The PDK used here is IHP SG13G2 with a modified .lib file: the timing, capacitance and power values were changed, while the .lef, .gds and wire RC files are unchanged. All results below are for the modified .lib, and differ from what the original PDK gives.

[config.mk]
export PLATFORM = ihp-sg13g2
export DESIGN_NAME = uart_tx_arbiter
export DESIGN_NICKNAME = d
export VERILOG_FILES = /design/src/rtl/uart_tx_arbiter.sv
export SDC_FILE = /design/constraint.sdc
export NUM_CORES = 1
export LEC_CHECK = 0
export CAP_MARGIN = 0
export CELL_PAD_IN_SITES_DETAIL_PLACEMENT = 1
export CELL_PAD_IN_SITES_GLOBAL_PLACEMENT = 1
export CORE_UTILIZATION = 46
export DETAILED_ROUTE_END_ITERATION = 16
export DONT_BUFFER_PORTS = 1
export GPL_TIMING_DRIVEN = 1
export LIB_FILES = /design/modified/sg13g2_stdcell_typ_1p20V_25C.lib
export PLACE_DENSITY_LB_ADDON = 0.1
export SETUP_SLACK_MARGIN = 0.4
export SLEW_MARGIN = 10
export SYNTH_ARGS = -nofsm -noshare
export SYNTH_HDL_FRONTEND = slang
export SYNTH_SLANG_ARGS = --single-unit
[constraint.sdc]
create_clock -name clk -period 1.2 [get_ports clk]
set_input_delay 0.36 -clock clk [delete_from_list [all_inputs] [get_ports clk]]
set_output_delay 0.36 -clock clk [all_outputs]
set_load 0.03 [all_outputs]
[src/rtl/uart_tx_arbiter.sv]
// Round-robin arbiter that hands the single UART transmit path to one client at a time.
// A grant covers one frame (or MAX_BURST bytes) and is held until the UART has drained it.
module uart_tx_arbiter #(
    parameter int NREQ         = 4,
    parameter int FIFO_WIDTH   = 8,
    parameter int FIFO_DEPTH   = 8,
    parameter int MAX_BURST    = 8,
    parameter int IDLE_TIMEOUT = 64
) (
    input  logic                       clk,
    input  logic                       rst,
    input  logic [NREQ-1:0]            req_valid,
    input  logic [NREQ*FIFO_WIDTH-1:0] req_data,
    input  logic [NREQ-1:0]            req_last,
    output logic [NREQ-1:0]            req_ready,
    output logic [NREQ-1:0]            grant,
    output logic                       wen,
    output logic [FIFO_WIDTH-1:0]      wr_data,
    input  logic                       tx_full,
    input  logic                       tx_empty,
    input  logic                       tx_done,
    output logic                       tx_begin,
    output logic                       busy
);

    localparam int PW = (NREQ > 1) ? $clog2(NREQ) : 1;
    localparam int BW = $clog2(MAX_BURST + 1);
    localparam int IW = $clog2(IDLE_TIMEOUT + 1);
    // A burst can never exceed what the UART FIFO holds while it waits for tx_begin.
    localparam int BURST_LIMIT = (MAX_BURST < FIFO_DEPTH) ? MAX_BURST : FIFO_DEPTH;

    localparam logic [BW-1:0] BURST_LAST = BW'(BURST_LIMIT - 1);
    localparam logic [IW-1:0] IDLE_LAST  = IW'(IDLE_TIMEOUT - 1);

    localparam logic [1:0] S_IDLE  = 2'd0;
    localparam logic [1:0] S_XFER  = 2'd1;
    localparam logic [1:0] S_FLUSH = 2'd2;

    logic [1:0]            state;
    logic [PW-1:0]         rr_ptr;
    logic [BW-1:0]         burst_cnt;
    logic [IW-1:0]         idle_cnt;

    logic                  pick_found;
    logic [PW-1:0]         pick_idx;
    int                    cand;
    logic [PW-1:0]         g_idx;
    logic                  g_valid;
    logic                  g_last;
    logic [FIFO_WIDTH-1:0] g_data;
    logic [PW-1:0]         rr_next;
    logic                  beat;
    logic                  close_beat;
    logic                  timeout;

    // Lowest offset from rr_ptr wins, so scan from the far end and let nearer hits override.
    // NOTE: every signal driven here gets a default first, otherwise the tool infers latches.
    always_comb begin
        pick_found = 1'b0;
        pick_idx   = '0;
        cand       = 0;
        for (int i = NREQ - 1; i >= 0; i--) begin
            cand = int'(rr_ptr) + i;
            if (cand >= NREQ) cand = cand - NREQ;
            if (req_valid[cand[PW-1:0]]) begin
                pick_found = 1'b1;
                pick_idx   = cand[PW-1:0];
            end
        end
    end

    // Grant is one-hot, so an AND-OR mux selects the owner's inputs.
    always_comb begin
        g_idx  = '0;
        g_data = '0;
        for (int i = 0; i < NREQ; i++) begin
            if (grant[i]) begin
                g_idx  = PW'(i);
                g_data = g_data | req_data[i*FIFO_WIDTH +: FIFO_WIDTH];
            end
        end
    end

    assign g_valid    = |(req_valid & grant);
    assign g_last     = |(req_last & grant);
    assign rr_next    = (g_idx == PW'(NREQ - 1)) ? '0 : g_idx + PW'(1);

    assign beat       = (state == S_XFER) && g_valid && !tx_full;
    assign close_beat = beat && (g_last || (burst_cnt == BURST_LAST));
    assign timeout    = (state == S_XFER) && !beat && (idle_cnt == IDLE_LAST);

    assign req_ready  = ((state == S_XFER) && !tx_full) ? grant : '0;
    assign wen        = beat;
    assign wr_data    = beat ? g_data : '0;
    assign busy       = (state != S_IDLE);

    // NOTE: sequential state uses non-blocking assignments so every register samples pre-edge values.
    always_ff @(posedge clk or posedge rst) begin
        if (rst) begin
            state     <= S_IDLE;
            grant     <= '0;
            rr_ptr    <= '0;
            burst_cnt <= '0;
            idle_cnt  <= '0;
            tx_begin  <= 1'b0;
        end else begin
            case (state)
                S_IDLE: begin
                    if (pick_found) begin
                        grant     <= NREQ'(1) << pick_idx;
                        burst_cnt <= '0;
                        idle_cnt  <= '0;
                        state     <= S_XFER;
                    end
                end
                S_XFER: begin
                    if (beat) begin
                        burst_cnt <= burst_cnt + BW'(1);
                        idle_cnt  <= '0;
                    end else if (idle_cnt != '1) begin
                        idle_cnt  <= idle_cnt + IW'(1);
                    end
                    if (close_beat || timeout) begin
                        rr_ptr <= rr_next;
                        // An empty grant has nothing to send, so skip FLUSH entirely.
                        if (close_beat || (burst_cnt != '0)) begin
                            state    <= S_FLUSH;
                            tx_begin <= 1'b1;
                        end else begin
                            state <= S_IDLE;
                            grant <= '0;
                        end
                    end
                end
                S_FLUSH: begin
                    if (tx_done && tx_empty) begin
                        tx_begin <= 1'b0;
                        grant    <= '0;
                        state    <= S_IDLE;
                    end
                end
                default: begin
                    state <= S_IDLE;
                    grant <= '0;
                end
            endcase
        end
    end

endmodule

[ihp-sg13g2_excerpts/config.mk]
# Some lines of ihp-sg13g2/config.mk
# A value set with ?= is a default, which the design's own settings replace.
export DONT_USE_CELLS += \
sg13g2_lgcp_1 \
sg13g2_sighold \
sg13g2_slgcp_1 \
sg13g2_dfrbp_2
export IO_PLACER_V ?= Metal2
export IO_PLACER_H ?= Metal3
export MIN_ROUTING_LAYER    ?= Metal2
export MAX_ROUTING_LAYER    ?= Metal5
[ihp-sg13g2_excerpts/tech.lef]
# Some lines of ihp-sg13g2/lef/sg13g2_tech.lef
LAYER Metal1
  TYPE ROUTING ;
  DIRECTION HORIZONTAL ;
  PITCH 0.42 ;
  WIDTH 0.16 ;
END Metal1
LAYER Metal2
  TYPE ROUTING ;
  DIRECTION VERTICAL ;
  PITCH 0.48 ;
  WIDTH 0.20 ;
END Metal2
LAYER Metal3
  TYPE ROUTING ;
  DIRECTION HORIZONTAL ;
  PITCH 0.42 ;
  WIDTH 0.20 ;
END Metal3
LAYER Metal4
  TYPE ROUTING ;
  DIRECTION VERTICAL ;
  PITCH 0.48 ;
  WIDTH 0.20 ;
END Metal4
LAYER Metal5
  TYPE ROUTING ;
  DIRECTION HORIZONTAL ;
  PITCH 0.42 ;
  WIDTH 0.20 ;
END Metal5
# Some lines of ihp-sg13g2/lef/sg13g2_stdcell.lef
SITE CoreSite
  CLASS CORE ;
  SIZE 0.48 BY 3.78 ;
END CoreSite
[ihp-sg13g2_excerpts/setRC.tcl]
# Some lines of ihp-sg13g2/setRC.tcl
# Resistance in kohm and capacitance in pF, per um of wire. Final timing uses extracted values instead.
set_layer_rc -layer Metal2 -resistance 2.53519E-03 -capacitance 1.69121E-04
set_layer_rc -layer Metal3 -resistance 1.54329E-03 -capacitance 1.82832E-04
set_layer_rc -layer Metal4 -resistance 6.31424E-04 -capacitance 1.66454E-04
set_layer_rc -layer Metal5 -resistance 6.84051E-04 -capacitance 8.57431E-05
set_wire_rc -signal -resistance 2.07259E-03 -capacitance 1.73072E-04
set_wire_rc -clock -resistance 2.48603E-03 -capacitance 1.44812E-04
[ihp-sg13g2_excerpts/modified/cells.lib]
/* modified .lib (not the original values) */
/* An excerpt, not the whole library; the values are the modified ones that the flow read. It holds,
   for a selection of cell families, the type with the most total area after synthesis (run 1). It
   also covers part of the worst setup path after layout (run 1). Some of that path's arcs have
   their delay table, with only the index points near the path's slews and loads. Where several
   tables fit an arc's edges, the slowest sets its delay; tables that set no delay on this path are
   left out. Further tables are examples, with their first few index points only. Other cells,
   attributes and tables are omitted. */
/* /design/modified/sg13g2_stdcell_typ_1p20V_25C.lib (modified) */
library (sg13g2_stdcell_typ_1p20V_25C) {
  delay_model : table_lookup;
  capacitive_load_unit (1,pf);
  leakage_power_unit : "1pW";
  time_unit : "1ns";
  voltage_unit : "1V";
  input_threshold_pct_fall : 50;
  input_threshold_pct_rise : 50;
  nom_voltage : 1.2;
  output_threshold_pct_fall : 50;
  output_threshold_pct_rise : 50;
  slew_lower_threshold_pct_fall : 20;
  slew_lower_threshold_pct_rise : 20;
  slew_upper_threshold_pct_fall : 80;
  slew_upper_threshold_pct_rise : 80;
  power_lut_template (POWER_7x7ds1) {
    variable_1 : input_transition_time;
    variable_2 : total_output_net_capacitance;
  }
  lu_table_template (TIMING_DELAY_7x7ds1) {
    variable_1 : input_net_transition;
    variable_2 : total_output_net_capacitance;
  }
  power_lut_template (passive_POWER_7x1ds1) {
    variable_1 : input_transition_time;
  }
  cell (sg13g2_a21oi_2) {
    area : 14.5152;
    pin (Y) {
      direction : "output";
      function : "!((A1*A2)+B1)";
      timing () {
        related_pin : "B1";
        timing_sense : negative_unate;
        timing_type : combinational;
        when : "(A1 * !A2)";
        cell_rise (TIMING_DELAY_7x7ds1) {
          index_1 ("0.0186, 0.0966");
          index_2 ("0.001, 0.0468");
          values ( \
            "0.0253255, 0.111635", \
            "0.0416142, 0.133833" \
          );
        }
      }
    }
    pin (A1) {
      direction : "input";
      capacitance : 0.0059293;
    }
    pin (A2) {
      direction : "input";
      capacitance : 0.00620189;
    }
    pin (B1) {
      direction : "input";
      capacitance : 0.00575291;
    }
  }
  cell (sg13g2_a22oi_1) {
    area : 10.8486;
    cell_leakage_power : 69.4325;
    pin (Y) {
      direction : "output";
      function : "!((A1*A2)+(B1*B2))";
      internal_power () {
        related_pin : "B2";
        rise_power (POWER_7x7ds1) {
          index_1 ("0.0186, 0.0966");
          index_2 ("0.001, 0.0234, 0.039");
          values ( \
            "0.00357755, 0.00391537, 0.00389907", \
            "0.00321145, 0.00360276, 0.00368629" \
          );
        }
      }
    }
    pin (A1) {
      direction : "input";
      capacitance : 0.00316568;
    }
    pin (A2) {
      direction : "input";
      capacitance : 0.0031576;
    }
    pin (B1) {
      direction : "input";
      capacitance : 0.00309863;
    }
    pin (B2) {
      direction : "input";
      capacitance : 0.0030757;
    }
  }
  cell (sg13g2_and2_1) {
    area : 9.072;
    cell_leakage_power : 79.8138;
    pin (X) {
      direction : "output";
      function : "(A*B)";
      timing () {
        related_pin : "A";
        timing_sense : positive_unate;
        timing_type : combinational;
        cell_rise (TIMING_DELAY_7x7ds1) {
          index_1 ("0.0186, 0.0966, 0.174");
          index_2 ("0.001, 0.0234");
          values ( \
            "0.053038, 0.108066", \
            "0.0787898, 0.134596", \
            "0.0956888, 0.152156" \
          );
        }
      }
    }
    pin (A) {
      direction : "input";
      capacitance : 0.00302565;
    }
    pin (B) {
      direction : "input";
      capacitance : 0.00301798;
    }
  }
  cell (sg13g2_buf_1) {
    area : 7.2576;
    cell_leakage_power : 58.468;
    pin (X) {
      direction : "output";
      function : "A";
    }
    pin (A) {
      direction : "input";
      capacitance : 0.00258026;
    }
  }
  cell (sg13g2_buf_8) {
    area : 23.5872;
    pin (X) {
      direction : "output";
      function : "A";
      timing () {
        related_pin : "A";
        timing_sense : positive_unate;
        timing_type : combinational;
        cell_fall (TIMING_DELAY_7x7ds1) {
          index_1 ("0.0966, 0.174");
          index_2 ("0.001, 0.1872, 0.312");
          values ( \
            "0.103204, 0.17196, 0.208811", \
            "0.128685, 0.19967, 0.236536" \
          );
        }
      }
    }
    pin (A) {
      direction : "input";
      capacitance : 0.00976499;
    }
  }
  cell (sg13g2_dfrbpq_1) {
    area : 48.9888;
    cell_leakage_power : 357.361;
    pin (Q) {
      direction : "output";
      function : "IQ";
    }
    pin (CLK) {
      direction : "input";
      capacitance : 0.00354519;
      internal_power () {
        rise_power (passive_POWER_7x1ds1) {
          index_1 ("0.0186, 0.0966, 0.174");
          values ( \
            "0.0111573, 0.0107671, 0.0107938" \
          );
        }
      }
    }
    pin (D) {
      direction : "input";
      capacitance : 0.00181711;
    }
    pin (RESET_B) {
      direction : "input";
      capacitance : 0.00651092;
    }
    ff (IQ,IQN) {
      clear : "RESET_B'";
      clocked_on : "CLK";
      next_state : "D";
    }
  }
  cell (sg13g2_dfrbpq_2) {
    area : 50.8032;
    pin (Q) {
      direction : "output";
      function : "IQ";
      timing () {
        related_pin : "CLK";
        timing_sense : non_unate;
        timing_type : rising_edge;
        cell_fall (TIMING_DELAY_7x7ds1) {
          index_1 ("0.0186, 0.0966");
          index_2 ("0.001, 0.0468");
          values ( \
            "0.123429, 0.169585", \
            "0.151236, 0.197339" \
          );
        }
      }
    }
    pin (CLK) {
      direction : "input";
      capacitance : 0.0035572;
    }
    pin (D) {
      direction : "input";
      capacitance : 0.0018218;
    }
    pin (RESET_B) {
      direction : "input";
      capacitance : 0.00656732;
    }
    ff (IQ,IQN) {
      clear : "RESET_B'";
      clocked_on : "CLK";
      next_state : "D";
    }
  }
  cell (sg13g2_inv_1) {
    area : 5.4432;
    cell_leakage_power : 44.7323;
    pin (Y) {
      direction : "output";
      function : "!(A)";
      timing () {
        related_pin : "A";
        timing_sense : negative_unate;
        timing_type : combinational;
        cell_rise (TIMING_DELAY_7x7ds1) {
          index_1 ("0.0186, 0.0966");
          index_2 ("0.001, 0.0234, 0.039");
          values ( \
            "0.0238551, 0.0984804, 0.148639", \
            "0.0462067, 0.14776, 0.199917" \
          );
        }
      }
    }
    pin (A) {
      direction : "input";
      capacitance : 0.00286745;
    }
  }
  cell (sg13g2_mux2_1) {
    area : 18.144;
    cell_leakage_power : 219.242;
    pin (X) {
      direction : "output";
      function : "(!S*A0)+(S*A1)";
      timing () {
        related_pin : "A0";
        timing_sense : positive_unate;
        timing_type : combinational;
        cell_rise (TIMING_DELAY_7x7ds1) {
          index_1 ("0.0186, 0.0966");
          index_2 ("0.001, 0.0234");
          values ( \
            "0.0629876, 0.119291", \
            "0.0913016, 0.14787" \
          );
        }
      }
    }
    pin (A0) {
      direction : "input";
      capacitance : 0.00291958;
    }
    pin (A1) {
      direction : "input";
      capacitance : 0.00302884;
    }
    pin (S) {
      direction : "input";
      capacitance : 0.00530283;
    }
  }
  cell (sg13g2_nand2_2) {
    area : 10.8864;
    pin (Y) {
      direction : "output";
      function : "!(A*B)";
      timing () {
        related_pin : "B";
        timing_sense : negative_unate;
        timing_type : combinational;
        cell_fall (TIMING_DELAY_7x7ds1) {
          index_1 ("0.0186, 0.0966, 0.174");
          index_2 ("0.001, 0.0468");
          values ( \
            "0.0375646, 0.149167", \
            "0.0642382, 0.190571", \
            "0.0792135, 0.225907" \
          );
        }
      }
    }
    pin (A) {
      direction : "input";
      capacitance : 0.00743685;
    }
    pin (B) {
      direction : "input";
      capacitance : 0.00759846;
    }
  }
  cell (sg13g2_nand2b_2) {
    area : 14.5152;
    pin (Y) {
      direction : "output";
      function : "!(!A_N*B)";
      timing () {
        related_pin : "A_N";
        timing_sense : positive_unate;
        timing_type : combinational;
        cell_fall (TIMING_DELAY_7x7ds1) {
          index_1 ("0.0186, 0.0966, 0.174");
          index_2 ("0.001, 0.0468");
          values ( \
            "0.0943192, 0.210821", \
            "0.137073, 0.253827", \
            "0.166364, 0.284554" \
          );
        }
      }
    }
    pin (A_N) {
      direction : "input";
      capacitance : 0.00292557;
    }
    pin (B) {
      direction : "input";
      capacitance : 0.00746883;
    }
  }
  cell (sg13g2_nand3_1) {
    area : 9.072;
    cell_leakage_power : 64.5168;
    pin (Y) {
      direction : "output";
      function : "!(A*B*C)";
    }
    pin (A) {
      direction : "input";
      capacitance : 0.00383009;
    }
    pin (B) {
      direction : "input";
      capacitance : 0.00400262;
    }
    pin (C) {
      direction : "input";
      capacitance : 0.0039623;
    }
  }
  cell (sg13g2_nor2_1) {
    area : 7.2576;
    cell_leakage_power : 48.0956;
    pin (Y) {
      direction : "output";
      function : "!(A+B)";
    }
    pin (A) {
      direction : "input";
      capacitance : 0.0040441;
    }
    pin (B) {
      direction : "input";
      capacitance : 0.00388235;
    }
  }
  cell (sg13g2_nor2_2) {
    area : 10.8864;
    pin (Y) {
      direction : "output";
      function : "!(A+B)";
      timing () {
        related_pin : "B";
        timing_sense : negative_unate;
        timing_type : combinational;
        cell_rise (TIMING_DELAY_7x7ds1) {
          index_1 ("0.0186, 0.0966");
          index_2 ("0.001, 0.0234");
          values ( \
            "0.0208108, 0.0665425", \
            "0.0345619, 0.0892721" \
          );
        }
      }
    }
    pin (A) {
      direction : "input";
      capacitance : 0.00771842;
    }
    pin (B) {
      direction : "input";
      capacitance : 0.00745375;
    }
  }
  cell (sg13g2_o21ai_1) {
    area : 9.072;
    cell_leakage_power : 88.648;
    pin (Y) {
      direction : "output";
      function : "!((A1+A2)*B1)";
      timing () {
        related_pin : "A1";
        timing_sense : negative_unate;
        timing_type : combinational;
        cell_rise (TIMING_DELAY_7x7ds1) {
          index_1 ("0.0186, 0.0966, 0.174");
          index_2 ("0.001, 0.0234, 0.039");
          values ( \
            "0.062831, 0.210209, 0.311125", \
            "0.0896274, 0.24067, 0.341852", \
            "0.107051, 0.266739, 0.368291" \
          );
        }
      }
      internal_power () {
        related_pin : "B1";
        rise_power (POWER_7x7ds1) {
          index_1 ("0.0186, 0.0966, 0.174");
          index_2 ("0.001, 0.0234");
          values ( \
            "0.00169162, 0.0022046", \
            "0.00153842, 0.00196884", \
            "0.00168653, 0.00182435" \
          );
        }
      }
    }
    pin (A1) {
      direction : "input";
      capacitance : 0.00360756;
    }
    pin (A2) {
      direction : "input";
      capacitance : 0.00357444;
    }
    pin (B1) {
      direction : "input";
      capacitance : 0.0034343;
    }
  }
  cell (sg13g2_or2_1) {
    area : 9.072;
    cell_leakage_power : 119.491;
    pin (X) {
      direction : "output";
      function : "(A+B)";
      timing () {
        related_pin : "A";
        timing_sense : positive_unate;
        timing_type : combinational;
        cell_rise (TIMING_DELAY_7x7ds1) {
          index_1 ("0.0186, 0.0966");
          index_2 ("0.001, 0.0234, 0.039");
          values ( \
            "0.0479117, 0.10399, 0.140908", \
            "0.0795008, 0.136024, 0.172987" \
          );
        }
      }
    }
    pin (A) {
      direction : "input";
      capacitance : 0.00330813;
    }
    pin (B) {
      direction : "input";
      capacitance : 0.00307814;
    }
  }
}
Results with the modified .lib:
The excerpt's cells in the synthesized netlist (run 1)
{"cell": "dfrbpq_1", "n": 20, "total_area_um2": 979.8}
{"cell": "a22oi_1", "n": 25, "total_area_um2": 271.2}
{"cell": "o21ai_1", "n": 17, "total_area_um2": 154.2}
{"cell": "inv_1", "n": 14, "total_area_um2": 76.2}
{"cell": "and2_1", "n": 7, "total_area_um2": 63.5}
{"cell": "nand3_1", "n": 7, "total_area_um2": 63.5}
{"cell": "nor2_1", "n": 8, "total_area_um2": 58.1}
{"cell": "buf_1", "n": 6, "total_area_um2": 43.5}
{"cell": "mux2_1", "n": 2, "total_area_um2": 36.3}
{"cell": "or2_1", "n": 3, "total_area_um2": 27.2}
{"cell": "nand2b_2", "n": 1, "total_area_um2": 14.5}
{"cell": "nand2_2", "n": 1, "total_area_um2": 10.9}
{"cell": "nor2_2", "n": 1, "total_area_um2": 10.9}
{"cell": "other types (14)", "n": 59, "total_area_um2": 575.2}
{"cell": "all cells", "n": 171, "total_area_um2": 2385.0}

Slew, load and delay along the final worst setup path (run 1)
Loads are pin plus wire capacitance. Wire resistance can move a delay away from a plain table lookup.
{"block": "layout_path_start", "kind": "register to output", "launch_clock_arrival_ns": 0.2032}
{"cell": "dfrbpq_2", "pins": "CLK -> Q", "edges": "rise -> fall", "wire_delay_in_ns": 0.0000, "in_slew_ns": 0.0456, "load_cap_pF": 0.0120, "cell_delay_ns": 0.1441}
{"cell": "nand2b_2", "pins": "A_N -> Y", "edges": "fall -> fall", "wire_delay_in_ns": 0.0002, "in_slew_ns": 0.0235, "load_cap_pF": 0.0132, "cell_delay_ns": 0.1279}
{"cell": "nor2_2", "pins": "B -> Y", "edges": "fall -> rise", "wire_delay_in_ns": 0.0002, "in_slew_ns": 0.0605, "load_cap_pF": 0.0160, "cell_delay_ns": 0.0619}
{"cell": "nand2_2", "pins": "B -> Y", "edges": "rise -> fall", "wire_delay_in_ns": 0.0002, "in_slew_ns": 0.0578, "load_cap_pF": 0.0426, "cell_delay_ns": 0.1582}
{"cell": "buf_8", "pins": "A -> X", "edges": "fall -> fall", "wire_delay_in_ns": 0.0010, "in_slew_ns": 0.1539, "load_cap_pF": 0.0339, "cell_delay_ns": 0.1344}
{"cell": "a21oi_2", "pins": "B1 -> Y", "edges": "fall -> rise", "wire_delay_in_ns": 0.0001, "in_slew_ns": 0.0335, "load_cap_pF": 0.0361, "cell_delay_ns": 0.0949}
{"block": "layout_capture", "t_arrival_ns": 0.9272, "t_required_ns": 0.8400, "path_slack_ns": -0.0872}

Results with the modified .lib:
==> impl.org, run 1 <==
** Yosys
- Post-Synthesis Mean Instance Area :: 13.95 um2
- Of all cell types, the one taking the most synthesized area is dfrbpq_1.
- Share of the synthesized area in compound gates (AO/OA/AOI/OAI) :: 29.78%
- Most area-consuming cells after synthesis :: dfrbpq_1, a22oi_1, a21oi_1
- Of the total synthesized cell area, the portion taken by XOR and XNOR cells is 0%.
- The synthesized design devotes to its leading area cell type 41.08% of total area.
- In the synthesized netlist the dominant register cell turns out to be dfrbpq_1.
- Most frequent cell after synthesis :: a22oi_1
- Gate count of the mapped netlist :: 171
- The share of the Yosys chip area taken by registers is 41.08%.
- For this run, the number of Yosys warnings is 1.
- Counting every net in the synthesized netlist gives 216.
- In this run, distinct cell masters in the synthesized netlist total 27.
- Ranked by instance count, the synthesized netlist is headed by a22oi_1, a21oi_1, dfrbpq_1, o21ai_1, inv_1.
- Summing every instance area after synthesis gives 2386 um2.
- Flip-flop and latch count after synthesis :: 20
- The synthesized netlist devotes 22.29% of its cell area to simple gates.
- Combinational family with the most area after synthesis :: compound AO/OA/AOI/OAI gates
- Multiplexer cells account for 1.522% of the synthesized area.

** Power and ir drop
- Power spread over the standard cell area amounts to 1148 nW/um2.
- In this run the static leakage power is 88.20 nW.
- Across the VDD grid, the largest voltage drop is 0.005469 V.

** Detailed routing
- Total Routed Length :: 7018 um
- In the routed layout, each cell is associated on average with a via count of 7.081.
- The pre-antenna-repair detailed-routing pass consisted of 4 iterations.
- In this run the remaining antenna-violating nets after routing total 0.
- Detailed routing inserted a total of 1487 vias.
- Remaining routing DRC violations :: 0
- Dividing the detail-routed wire length by the instance count gives 33.42 um.
- After the first detailed-routing iteration, the DRC count stood at 116.

** Global route
- The number of antenna violations at the first check in global routing was 0.
- Entering global routing, the biggest net connects 9 pins.
- For this run, the total global-route usage over all layers was measured as 8.182%.
- Wire length of the first global-routing pass :: 10110 um
- Vias in the first global route :: 1488
- Summed over all layers, the global routing overflow is 0.

** Setup path
- STA classifies the critical path endpoint as an output port.
- The critical path is of the flip-flop to output port type.
- Critical Path Source Type :: flip-flop
- In this run the worst path has a maximum fanout of 5.
- Worst endpoint data arrival time :: 0.93 ns
- Worst path required time :: 0.84 ns

** Clock tree
- The clock reaches the later pin of the worst-skew pair after 0.20 ns.
- After clock tree synthesis, the clock-pin slew on the worst setup and hold paths is 0.05 ns.
- Root Buffer :: buf_4
- Number of buffers on the longest clock path :: 2
- TritonCTS buffer count :: 5
- The clock net in this run drives a total of 20 sinks.
- The H-tree was split into 2 levels.
- CTS tree :: built

** Placement
- After legalization and detailed placement, the total HPWL measured 4994 um.
- Input/output buffers :: 0
- Placed standard-cell area :: 2593 um2
- Post-placement worst setup slack :: 0.006856 ns
- RD Place Congestion :: 0.6676

** STA
- Final slew viol count :: 0
- Pins over their fanout limit :: 0
- Portion of the clock cycle consumed by the worst path in the final layout :: 107.3%
- Minimum clock period after layout :: 1.287 ns
- Across the routed clock network, the largest skew measured is 0.001096 ns.
- Setup violations remaining at the end of the flow were counted as 9.
- Unrepaired setup endpoints after global routing :: true
- Across all setup checks in the final design, the least slack found is -0.08719 ns.
- Max-Slew Margin vs Limit :: 91.62%
- For the pin with the worst max-slew slack, the measured transition is 0.2101 ns.
- Hold slack final :: 0.2181 ns
- Maximum clock rate :: 0.7769 GHz
- The hold violation total from the final report was 0.

** Final layout
- From synthesis to final layout, the design area changed by 29.89%.
- Summing all non-filler instances in the final layout gives an area of 3099 um2.
- Cells with a size suffix above 1 make up 29.05% of the layout.
- The layout has 314 filler cells.
- 0 antenna diodes ended up in the layout.
- Total Nets Final :: 256

** Floorplan
- During I/O placement, the number of pins put on the boundary was 64.
- The die is 107.0 um wide.
- Number of well taps :: 0
- Starting utilization of the core area :: 49.03%
- Number of core rows :: 18
- The floorplan step defined a die boundary enclosing 11450 um2.
- Die height :: 107.0 um
- Core Area :: 4866 um2

** Outcome
- Result of the run :: finished, violations left
- The checks that failed: negative setup slack.

** Run
- Number of violations of the max-capacitance limit :: 0

** Worst hold path
- The worst hold path belongs to the class flip-flop to flip-flop.
## flip-flops by register name, indices dropped and copies added, names as in the netlist
register and count:
burst_cnt 4, rr_ptr 2, grant 4, state 2, tx_begin 1, idle_cnt 7
## power by group
group / switching, mW / internal, mW
combinational: 0.976 / 0.764
sequential: 0.213 / 1.28
clock: 0.172 / 0.153
## placed cells by master, fill, tap and decap left out, types with 2 or more instances in the layout
cell | synthesis | final
nand2_1 | 7 | 4
a21oi_2 | 0 | 12
or2_1 | 3 | 2
nand4_1 | 3 | 3
inv_1 | 14 | 13
nor2b_1 | 2 | 2
and2_2 | 0 | 3
buf_1 | 6 | 20
a21oi_1 | 23 | 11
buf_4 | 0 | 8
buf_8 | 0 | 12
nor4_1 | 3 | 2
nand2b_1 | 5 | 5
nor3_1 | 4 | 2
o21ai_1 | 17 | 17
dfrbpq_2 | 0 | 7
nand3_1 | 7 | 7
nand2_2 | 1 | 4
nor2_2 | 1 | 2
a22oi_1 | 25 | 25
nor2_1 | 8 | 7
dfrbpq_1 | 20 | 13
mux2_1 | 2 | 2
nor3_2 | 0 | 2
buf_2 | 0 | 4
a21o_1 | 6 | 6
and2_1 | 7 | 4
## worst max-delay path: stages, from the launching register on
cell and delay [ns]:
dfrbpq_2 0.14, nand2b_2 0.13, nor2_2 0.06, nand2_2 0.16
buf_8 0.13, a21oi_2 0.09
## logic make-up after synthesis
group	Yosys count
AOI/OAI and AO/OA	71
buffers and inverters	21
DFF	20
muxes	2
and+or+nand+nor	57
## metal layers
layer   share of wire [%]  wire [um]  track usage, %
Metal2                 52       3666           21.11
Metal3                 42       2965           12.64
Metal4                5.5        386               0
Metal5                  0          0               0
## cell type report
type	instances	area [um2]	area share [%]
flip-flops and latches	20	992.5	32.03
multi-input cells	130	1392	44.91
inverters	15	88.91	2.869
repair buffers	39	546.1	17.62
clock buffers	6	79.83	2.576
## final timing paths
kind                             startpoint  slack [ns]  depth (start not counted)          end
max in group asynchronous               rst        0.65                          2     grant[0]
worst min-delay path            idle_cnt[1]        0.22                          2  idle_cnt[1]
worst max register to register     grant[2]        0.14                          7     grant[2]
worst max-delay path               state[1]       -0.09                          5   wr_data[1]
worst min register to register  idle_cnt[1]        0.22                          2  idle_cnt[1]
min in group asynchronous               rst        0.33                          1  idle_cnt[6]
## timing repair
| action | CTS | global route |
|---|---|---|
| hold buffers | 0 | 0 |
| setup buffers | 10 | 11 |
| endpoints found under the setup margin | 37 | 37 |
| resized for setup | 23 | 20 |
| pin swaps | 11 | 9 |
| cloned | 0 | 0 |
## stage by stage
| stage | power (mW) | instances | util, % | setup TNS [ns] |
|---|---|---|---|---|
| 6_report | 3.558 | 210 | 63.68 | -0.6855 |
| 5_1_grt | 3.774 | 210 | 63.68 | -1.336 |
| 4_1_cts | 3.240 | 199 | 58.80 | -0.6757 |
| 3_5_place_dp | 2.742 | 183 | 53.28 | 0 |
| 3_3_place_gp | 2.670 | 183 | 53.28 | 0 |
| 2_1_floorplan | 2.442 | 171 | - | 0 |
Note: power is estimated with default switching activity, not from simulation.
==> run 2, diff against run 1 <==
BUFFER_PORTS_ARGS = -buffer_cell sg13g2_buf_2   (was not set)
CORE_UTILIZATION = 36   (was 46)
DONT_BUFFER_PORTS = not set   (was 1)
Results with the modified .lib:
==> run 2 against run 1 <==
  * The run still ends with negative setup slack unresolved
  * Worst setup slack worse by 0.063 ns
  * Utilization is 0.081 points higher
  * Register-to-register slack worse by 0.27 ns
  * Critical endpoint is now state[1]
  * Power is 13% higher
  * Largest power group unchanged
  * Routed wire length is 37% higher
  * Final cell count is 39% higher
  * Final area is 32% higher
  * Via count is 26% higher
  * Clock-buffer cell count is 2 higher
  * Combinational power is 26% higher
  * Clock power is 8.6% higher
  * Highest routed layer unchanged
  * Non-clock buffer count is 79 higher
==> impl.org, run 2 (synthesis results as in run 1) <==
** Final layout
- Commonest non-fill, non-tap cell in the layout :: buf_2 (was a22oi_1)
- Fraction of final layout cells with drive strength greater than 1 :: 43.99% (was 29.05%)
- Total Nets Final :: 335 (was 256)
- Most used cells in the layout excluding fill and tap cells :: buf_2, buf_1, buf_8 (was a22oi_1, buf_1, o21ai_1)
- Area growth from synthesis to layout :: 72.09% (was 29.89%)
- Fill count :: 436 (was 314)
- N_diodes :: 0 (unchanged)
- Largest registers :: idle_cnt (7), burst_cnt (4), grant (4) (unchanged)
- The register with the most flip-flops was idle_cnt (unchanged).
- Flip-flop count of the largest register, all copies and words added :: 7 (unchanged)
- The final cell utilization of the core is 63.76% (was 63.68%).

** Power and ir drop
- The final total power is 4.033 mW (was 3.558 mW).
- The leakage dissipation was 116.1 nW (was 88.20 nW).
- Sequential fraction of design power :: 37.0% (was 42.0%)
- The worst IR drop on VDD was 0.01127 V (was 0.005469 V).
- The ratio of total power to cell area is 982.3 nW/um2 (was 1148 nW/um2).
- The combinational fraction of design power was 54.2% (was 48.9%).
- The switching fraction of total power is 38.31% (was 38.26%).
- Internal power of the cells :: 2.488 mW (was 2.197 mW)
- Switching component of the power :: 1.545 mW (was 1.361 mW)
- The clock power share is 8.8% (was 9.1%).

** Setup path
- The endpoint type of the worst setup path is a flip-flop (was output port).
- RR Endpoint :: rr_ptr[1] (was grant[2])
- Crit path largest cell delay :: 0.13 ns (was 0.16 ns)
- The endpoint of the most critical setup path is state[1] (was wr_data[1]).
- Launch point of the worst reg-to-reg path :: grant[1] (was grant[2])
- Reg2Reg Depth :: 12 (was 7)
- Reg2Reg Setup Slack :: -0.13 ns (was 0.14 ns)
- Worst endpoint data arrival time :: 1.45 ns (was 0.93 ns)
- The worst setup path startpoint was req_valid[1] (was state[1]).
- Critical Path Source Type :: input port (was flip-flop)
- The critical setup path kind is input port to flip-flop (was flip-flop to output port).
- Crit-path cells :: buf_16 > a22oi_1 > buf_2 > buf_2 > buf_2 > buf_1 > buf_1 > buf_2 > buf_2 > a21oi_2 > nor2_2 > a22oi_1 > o21ai_1 (was nand2b_2 > nor2_2 > nand2_2 > buf_8 > a21oi_2)
- The slowest cell on the critical path was a22oi_1 (was nand2_2).
- Most repeated library cell on the critical path :: buf_2
- The data required time at the worst endpoint came to 1.30 ns (was 0.84 ns).
- Largest fanout on the critical path :: 5 (unchanged)

** Run
- The number of max-cap violations is 0 (unchanged).

** STA
- The top achievable clock speed was 0.7407 GHz (was 0.7769 GHz).
- Minimum clock period after layout :: 1.350 ns (was 1.287 ns)
- The transition time of the tightest slew-check pin came to 0.2009 ns (was 0.2101 ns).
- Final hold vios :: 0 (unchanged)
- The final clock period utilization by the worst path came to 112.5% (was 107.3%).
- Unrepaired setup endpoints after global routing: true (unchanged).
- The worst-case headroom to the max-slew limit is 91.99% (was 91.62%).
- The largest clock skew in the final design was 0.01021 ns (was 0.001096 ns).
- The number of setup violations in the final report is 28 (was 9).
- The max-fanout violation count is 0 (unchanged).
- Minimum setup slack in the final design :: -0.1501 ns (was -0.08719 ns)
- The final-report max-slew violation count was 0 (unchanged).
- Setup Total Neg Slack :: -2.406 ns (was -0.6855 ns)

** Outcome
- Failing checks: negative setup slack (unchanged).
- Result of the run: finished, violations left (unchanged).

** Floorplan
- The area of the die was 13550 um2 (was 11450 um2).
- The placement row count was 21 (was 18).
- The horizontal extent of the die is 116.4 um (was 107.0 um).
- The die boundary height came to 116.4 um (was 107.0 um).
- Core Area :: 6439 um2 (was 4866 um2)
- The tap cell instance count is 0 (unchanged).
- Boundary pin count :: 64 (unchanged)
- Starting utilization of the core area :: 37.05% (was 49.03%)

** Clock tree
- The number of buffers added by the clock tree synthesis step came to 5 (unchanged).
- The clock latency at the later pin of the worst-skew pair was 0.20 ns (about the same).
- The hold buffer count at CTS came to 0 (unchanged).
- The clock-pin transition on the worst setup and hold timing paths came to 0.05 ns (about the same).
- The maximum level of the CTS H-tree was 2 (unchanged).
- CTS tree :: built (unchanged)
- CTS sink count :: 20 (unchanged)
- Root Buffer :: buf_4 (unchanged)
- The maximum clock insertion buffer count is 2 (unchanged).

** Detailed routing
- The detailed-route vias per instance is 6.419 (was 7.081).
- Total Routed Length :: 9600 um (was 7018 um)
- Antenna-violating nets left :: 0 (unchanged)
- The number of violations reported at the end of detailed-routing iteration 0 came to 108 (was 116).
- The number of optimization iterations in the first detailed-route pass came to 4 (unchanged).
- Remaining routing DRC violations :: 0 (unchanged)
- The number of vias after detailed routing is 1868 (was 1487).
- The average wire length per cell after detail routing was 32.99 um (was 33.42 um).

** Placement
- RD Place Congestion :: 0.5771 (was 0.6676)
- Total half-perimeter wirelength after legalization and detailed placement :: 6222 um (was 4994 um)
- Post-placement worst setup slack :: -0.1113 ns (was 0.006856 ns)
- Input/output buffers :: 63 (was 0)

** Global route
- Grt ovf :: 0 (unchanged)
- The combined global-route utilization of all metal layers was 8.737% (was 8.182%).
- Pin count of the biggest net entering global routing :: 9 (unchanged)
- The first-pass GRT wire length is 13180 um (was 10110 um).
- Vias in the first global route :: 1813 (was 1488)
- The number of antenna violations at the first check in global routing is 0 (unchanged).

** Worst hold path
- The class of the worst hold path is flip-flop to flip-flop (unchanged).
run 2: cell count changes in the layout (fill, tap and decap cells not counted), moves of 2 or more:
| cell | before | now |
|---|---|---|
| buf_1 | 20 | 35 |
| buf_8 | 12 | 27 |
| dfrbpq_1 | 13 | 11 |
| nand2_2 | 4 | 2 |
| nand2_1 | 4 | 6 |
| buf_2 | 4 | 52 |
| dfrbpq_2 | 7 | 9 |
| buf_16 | 1 | 3 |
run 2: per-layer routing:
layer / wire [um] / global-route usage (%)
Metal3: 3691 / 12.38
Metal5: 0 / 0
Metal4: 571 / 0
Metal2: 5337 / 24.17
run 2: area by class of cell:
class                   instances  area (um2)  area share, %
repair buffers                118        1535          37.38
multi-input cells             130        1390          33.85
flip-flops and latches         20       996.1          24.26
clock buffers                   8       94.35          2.298
inverters                      15       90.72          2.209
run 2: worst min path at each step:
| stage | from | to | slack, ns | cells after the start |
|---|---|---|---|---|
| global placement | idle_cnt[3] | idle_cnt[3] | 0.21 | 2 |
| floorplan | idle_cnt[3] | idle_cnt[3] | 0.20 | 2 |
| detailed placement | idle_cnt[3] | idle_cnt[3] | 0.21 | 2 |
| finish | idle_cnt[3] | idle_cnt[3] | 0.22 | 2 |
| CTS | idle_cnt[3] | idle_cnt[3] | 0.22 | 2 |
| global route | idle_cnt[3] | idle_cnt[3] | 0.23 | 2 |
run 2: what timing repair did:
item                                    in CTS  in global routing
pin swaps                                   14                 15
setup buffers                               20                  8
endpoints found under the setup margin      39                 39
cloned                                       0                  0
gates resized for setup                     54                 26
run 2: metrics by stage:
step           instance area [um2]  hold WS [ns]  cells
6_report                      4106        0.2167    291
5_1_grt                       4106        0.2263    291
4_1_cts                       3910        0.2160    283
3_5_place_dp                  3250        0.2058    255
3_3_place_gp                  3250        0.2051    255
2_1_floorplan                 2531        0.1967    171
run 2: worst max-delay path: cells and delay by family:
kind	cells	cell delay [ns]
buf+inv	8	0.63
compound gates	4	0.39
simple gates	1	0.07
run 2: power groups by stage:
stage                     clock network, mW  logic [mW]  registers (mW)
after global routing                  0.391        2.34            1.51
after floorplan                           0       0.970            1.47
after global placement                    0        1.44            1.46
final                                 0.354        2.19            1.49
after detailed placement                  0        1.51            1.48
after CTS                             0.349        1.92            1.48
==> run 3, diff against run 2 <==
==> constraint.sdc (replaced) <==
create_clock -name clk -period 1.2 [get_ports clk]
set_input_delay 0.06 -clock clk [delete_from_list [all_inputs] [get_ports clk]]
set_output_delay 0.06 -clock clk [all_outputs]
set_load 0.03 [all_outputs]
Results with the modified .lib:
==> run 3 against run 2 <==
  * The flow now finishes without violations
  * Clock-buffer cell count shrank 1
  * Clock power is essentially flat
  * Register-to-register slack gained 0.37 ns
  * Flip-flop and latch count is the same
  * Combinational power shrank 13%
  * Sequential share of layout area grew 2.7 points
  * Final cell count shrank 3.8%
  * Sequential power shrank 4%
  * Critical path type is now flip-flop to output port
  * Critical endpoint is now wr_data[6]
  * Highest routed layer unchanged
==> impl.org, run 3 (synthesis results as in run 1) <==
** Clock tree
- The hold buffer count at CTS came to 0 (unchanged).
- The clock latency at the later pin of the worst-skew pair is 0.21 ns (was 0.20 ns).
- The number of buffers added by the clock tree synthesis step is 5 (unchanged).
- The master cell of the clock root buffer is buf_4 (unchanged).
- The maximum level of the CTS H-tree is 2 (unchanged).
- Worst-path clk slew :: 0.05 ns (about the same)
- CTS sink count :: 20 (unchanged)
- The clock tree from TritonCTS is built (unchanged).
- The maximum clock insertion buffer count was 2 (unchanged).

** Setup path
- Largest fanout on the critical path :: 8 (was 5)
- The worst setup path startpoint was state[1] (was req_valid[1]).
- The category of the worst setup path launch point was a flip-flop (was input port).
- Launch point of the worst reg-to-reg path :: grant[3] (was grant[1])
- Worst path required time :: 1.14 ns (was 1.30 ns)
- The number of cells traversed by the worst register-to-register path was 7 (was 12).
- Worst setup EP type :: output port (was flip-flop)
- Worst endpoint data arrival time :: 0.92 ns (was 1.45 ns)
- The critical setup path kind is flip-flop to output port (was input port to flip-flop).

** Power and ir drop
- Power per Cell Area :: 997.7 nW/um2 (was 982.3 nW/um2)
- Maximum vdd drop :: 0.006821 V (was 0.01127 V)
- The leakage dissipation was 137.6 nW (was 116.1 nW).

** Detailed routing
- Antenna-violating nets left :: 0 (unchanged)
- The number of optimization iterations in the first detailed-route pass came to 4 (unchanged).
- Number of violations reported at the end of detailed-routing iteration 0 :: 124 (was 108)
- The routed wire length is 8271 um (was 9600 um).
- Vias per cell :: 6.289 (was 6.419)
- Routed vias :: 1761 (was 1868)
- Average detailed-routed wire length per instance :: 29.54 um (was 32.99 um)
- The total DRC errors in the routed layout came to 0 (unchanged).

** Final layout
- Most used cells in the layout excluding fill and tap cells :: buf_2, buf_1, a22oi_1 (was buf_2, buf_1, buf_8)
- Post-route non-filler standard cell count :: 280 (was 291)
- The antenna diode instance count came to 0 (unchanged).
- The layout cell share with drive strength beyond 1 was 40.00% (was 43.99%).
- The layout-stage area growth over the synthesis result is 54.83% (was 72.09%).
- Largest registers :: idle_cnt (7), burst_cnt (4), grant (4) (unchanged)
- The flip-flop count of the largest register after layout came to 7 (unchanged).
- The most common cell after layout, fill and taps aside is buf_2 (unchanged).
- The register with the most flip-flops is idle_cnt (unchanged).
- The final layout net count is 325 (was 335).

** Worst hold path
- Hold Path Cell Cnt :: 4 (was 2)
- The hold path startpoint is tx_done (was idle_cnt[3]).
- Min-Delay Path Class :: input port to flip-flop (was flip-flop to flip-flop)

** Floorplan
- Horizontal die dimension :: 116.4 um (unchanged)
- The placement row count is 21 (unchanged).
- The tap cell instance count came to 0 (unchanged).
- The area of the core is 6439 um2 (unchanged).
- Starting utilization of the core area :: 37.05% (unchanged)
- The die boundary height was 116.4 um (unchanged).
- Die Outline Area :: 13550 um2 (unchanged)
- Boundary pin count :: 64 (unchanged)

** Outcome
- Result of the run: complete, no violations (was finished, violations left).

** Global route
- The maximum number of pins on one net before global-route repair came to 9 (unchanged).
- Vias in the first global route :: 1748 (was 1813)
- The final global-route overflow total was 0 (unchanged).
- GRT Util Overall :: 8.212% (was 8.737%)
- Wire length of the first global-routing pass :: 12360 um (was 13180 um)
- The number of antenna violations at the first check in global routing came to 0 (unchanged).

** STA
- The final clock period utilization by the worst path is 81.30% (was 112.5%).
- Max-Slew Margin vs Limit :: 89.22% (was 91.99%)
- Slew at the pin closest to its max-slew limit :: 0.2703 ns (was 0.2009 ns)
- The max-fanout violation count is 0 (unchanged).
- The setup TNS after final layout was 0 ns (was -2.406 ns).
- Final slew viol count :: 0 (unchanged)
- Maximum clock rate :: 1.025 GHz (was 0.7407 GHz)
- The hold violation total from the final report came to 0 (unchanged).
- The time the worst path needs with I/O delays and setup is 0.9756 ns (was 1.350 ns).
- The number of setup violations in the final report is 0 (was 28).
- Unrepaired setup endpoints after global routing: true (unchanged).
- Setup skew after layout :: 0.004954 ns (was 0.01021 ns)

** Placement
- Instance count after placement with tap cells included :: 243 (was 255)
- Input/output buffers :: 63 (unchanged)
- The final RePlAce weighted congestion was 0.5940 (was 0.5771).
- Total half-perimeter wirelength after legalization and detailed placement :: 5978 um (was 6222 um)

** Run
- Number of violations of the max-capacitance limit :: 0 (unchanged)
[run 3: stage by stage]
stage / power [mW] / area [um2] / hold slack, ns / setup WS, ns / util [%]
after detailed placement: 2.839 / 3061 / 0.2164 / 0.2000 / 47.53
after global routing: 3.896 / 3694 / 0.1216 / 0.1719 / 57.37
after CTS: 3.499 / 3569 / 0.1229 / 0.2309 / 55.42
after global placement: 2.764 / 3061 / 0.2072 / 0.2561 / 47.53
final: 3.686 / 3694 / 0.1212 / 0.2244 / 57.37
after floorplan: 2.363 / 2422 / 0.1746 / 0.3231 / -
[run 3: routing by layer]
layer	wire, um	GRT usage [%]	vias to the layer above
Metal3	3212	11.03	64
Metal4	443	0.8418	0
Metal5	0	0	-
Metal1	-	-	863
Metal2	4616	22.69	834
[run 3: final cells by class]
cell class                 instances  area, um2
multi-input combinational        130       1344
clock buffer                       7      87.09
fill                             453       2745
timing repair buffer             108       1170
sequential                        20      996.1
inverter                          15      96.16
[run 3: what timing repair did]
action / in CTS / in global routing
setup buffers: 23 / 7
endpoints found under the setup margin: 33 / 35
pin swaps: 12 / 18
resized for setup: 39 / 17
gates cloned: 0 / 0
[run 3: power by group]
group | total, mW | internal, mW | switching (mW)
Sequential | 1.43 | 1.28 | 0.153
Clock | 0.353 | 0.162 | 0.190
Combinational | 1.90 | 0.815 | 1.08
Total | 3.69 | 2.26 | 1.43
[run 3: worst max-delay path, stage by stage, from the launching register on]
cell      delay (ns)
dfrbpq_2        0.14
nand2b_2        0.13
nor2_2          0.06
nand2_2         0.11
buf_8           0.13
a21oi_2         0.05
buf_8           0.09
[run 3: path summary, 6_finish.rpt]
kind	end	slack, ns
setup / recovery	wr_data[6]	0.22
hold / removal	tx_begin	0.12
setup reg to reg	rr_ptr[0]	0.24
hold reg to reg	idle_cnt[2]	0.23
max in group asynchronous	rr_ptr[1]	0.71
min in group asynchronous	state[0]	0.24
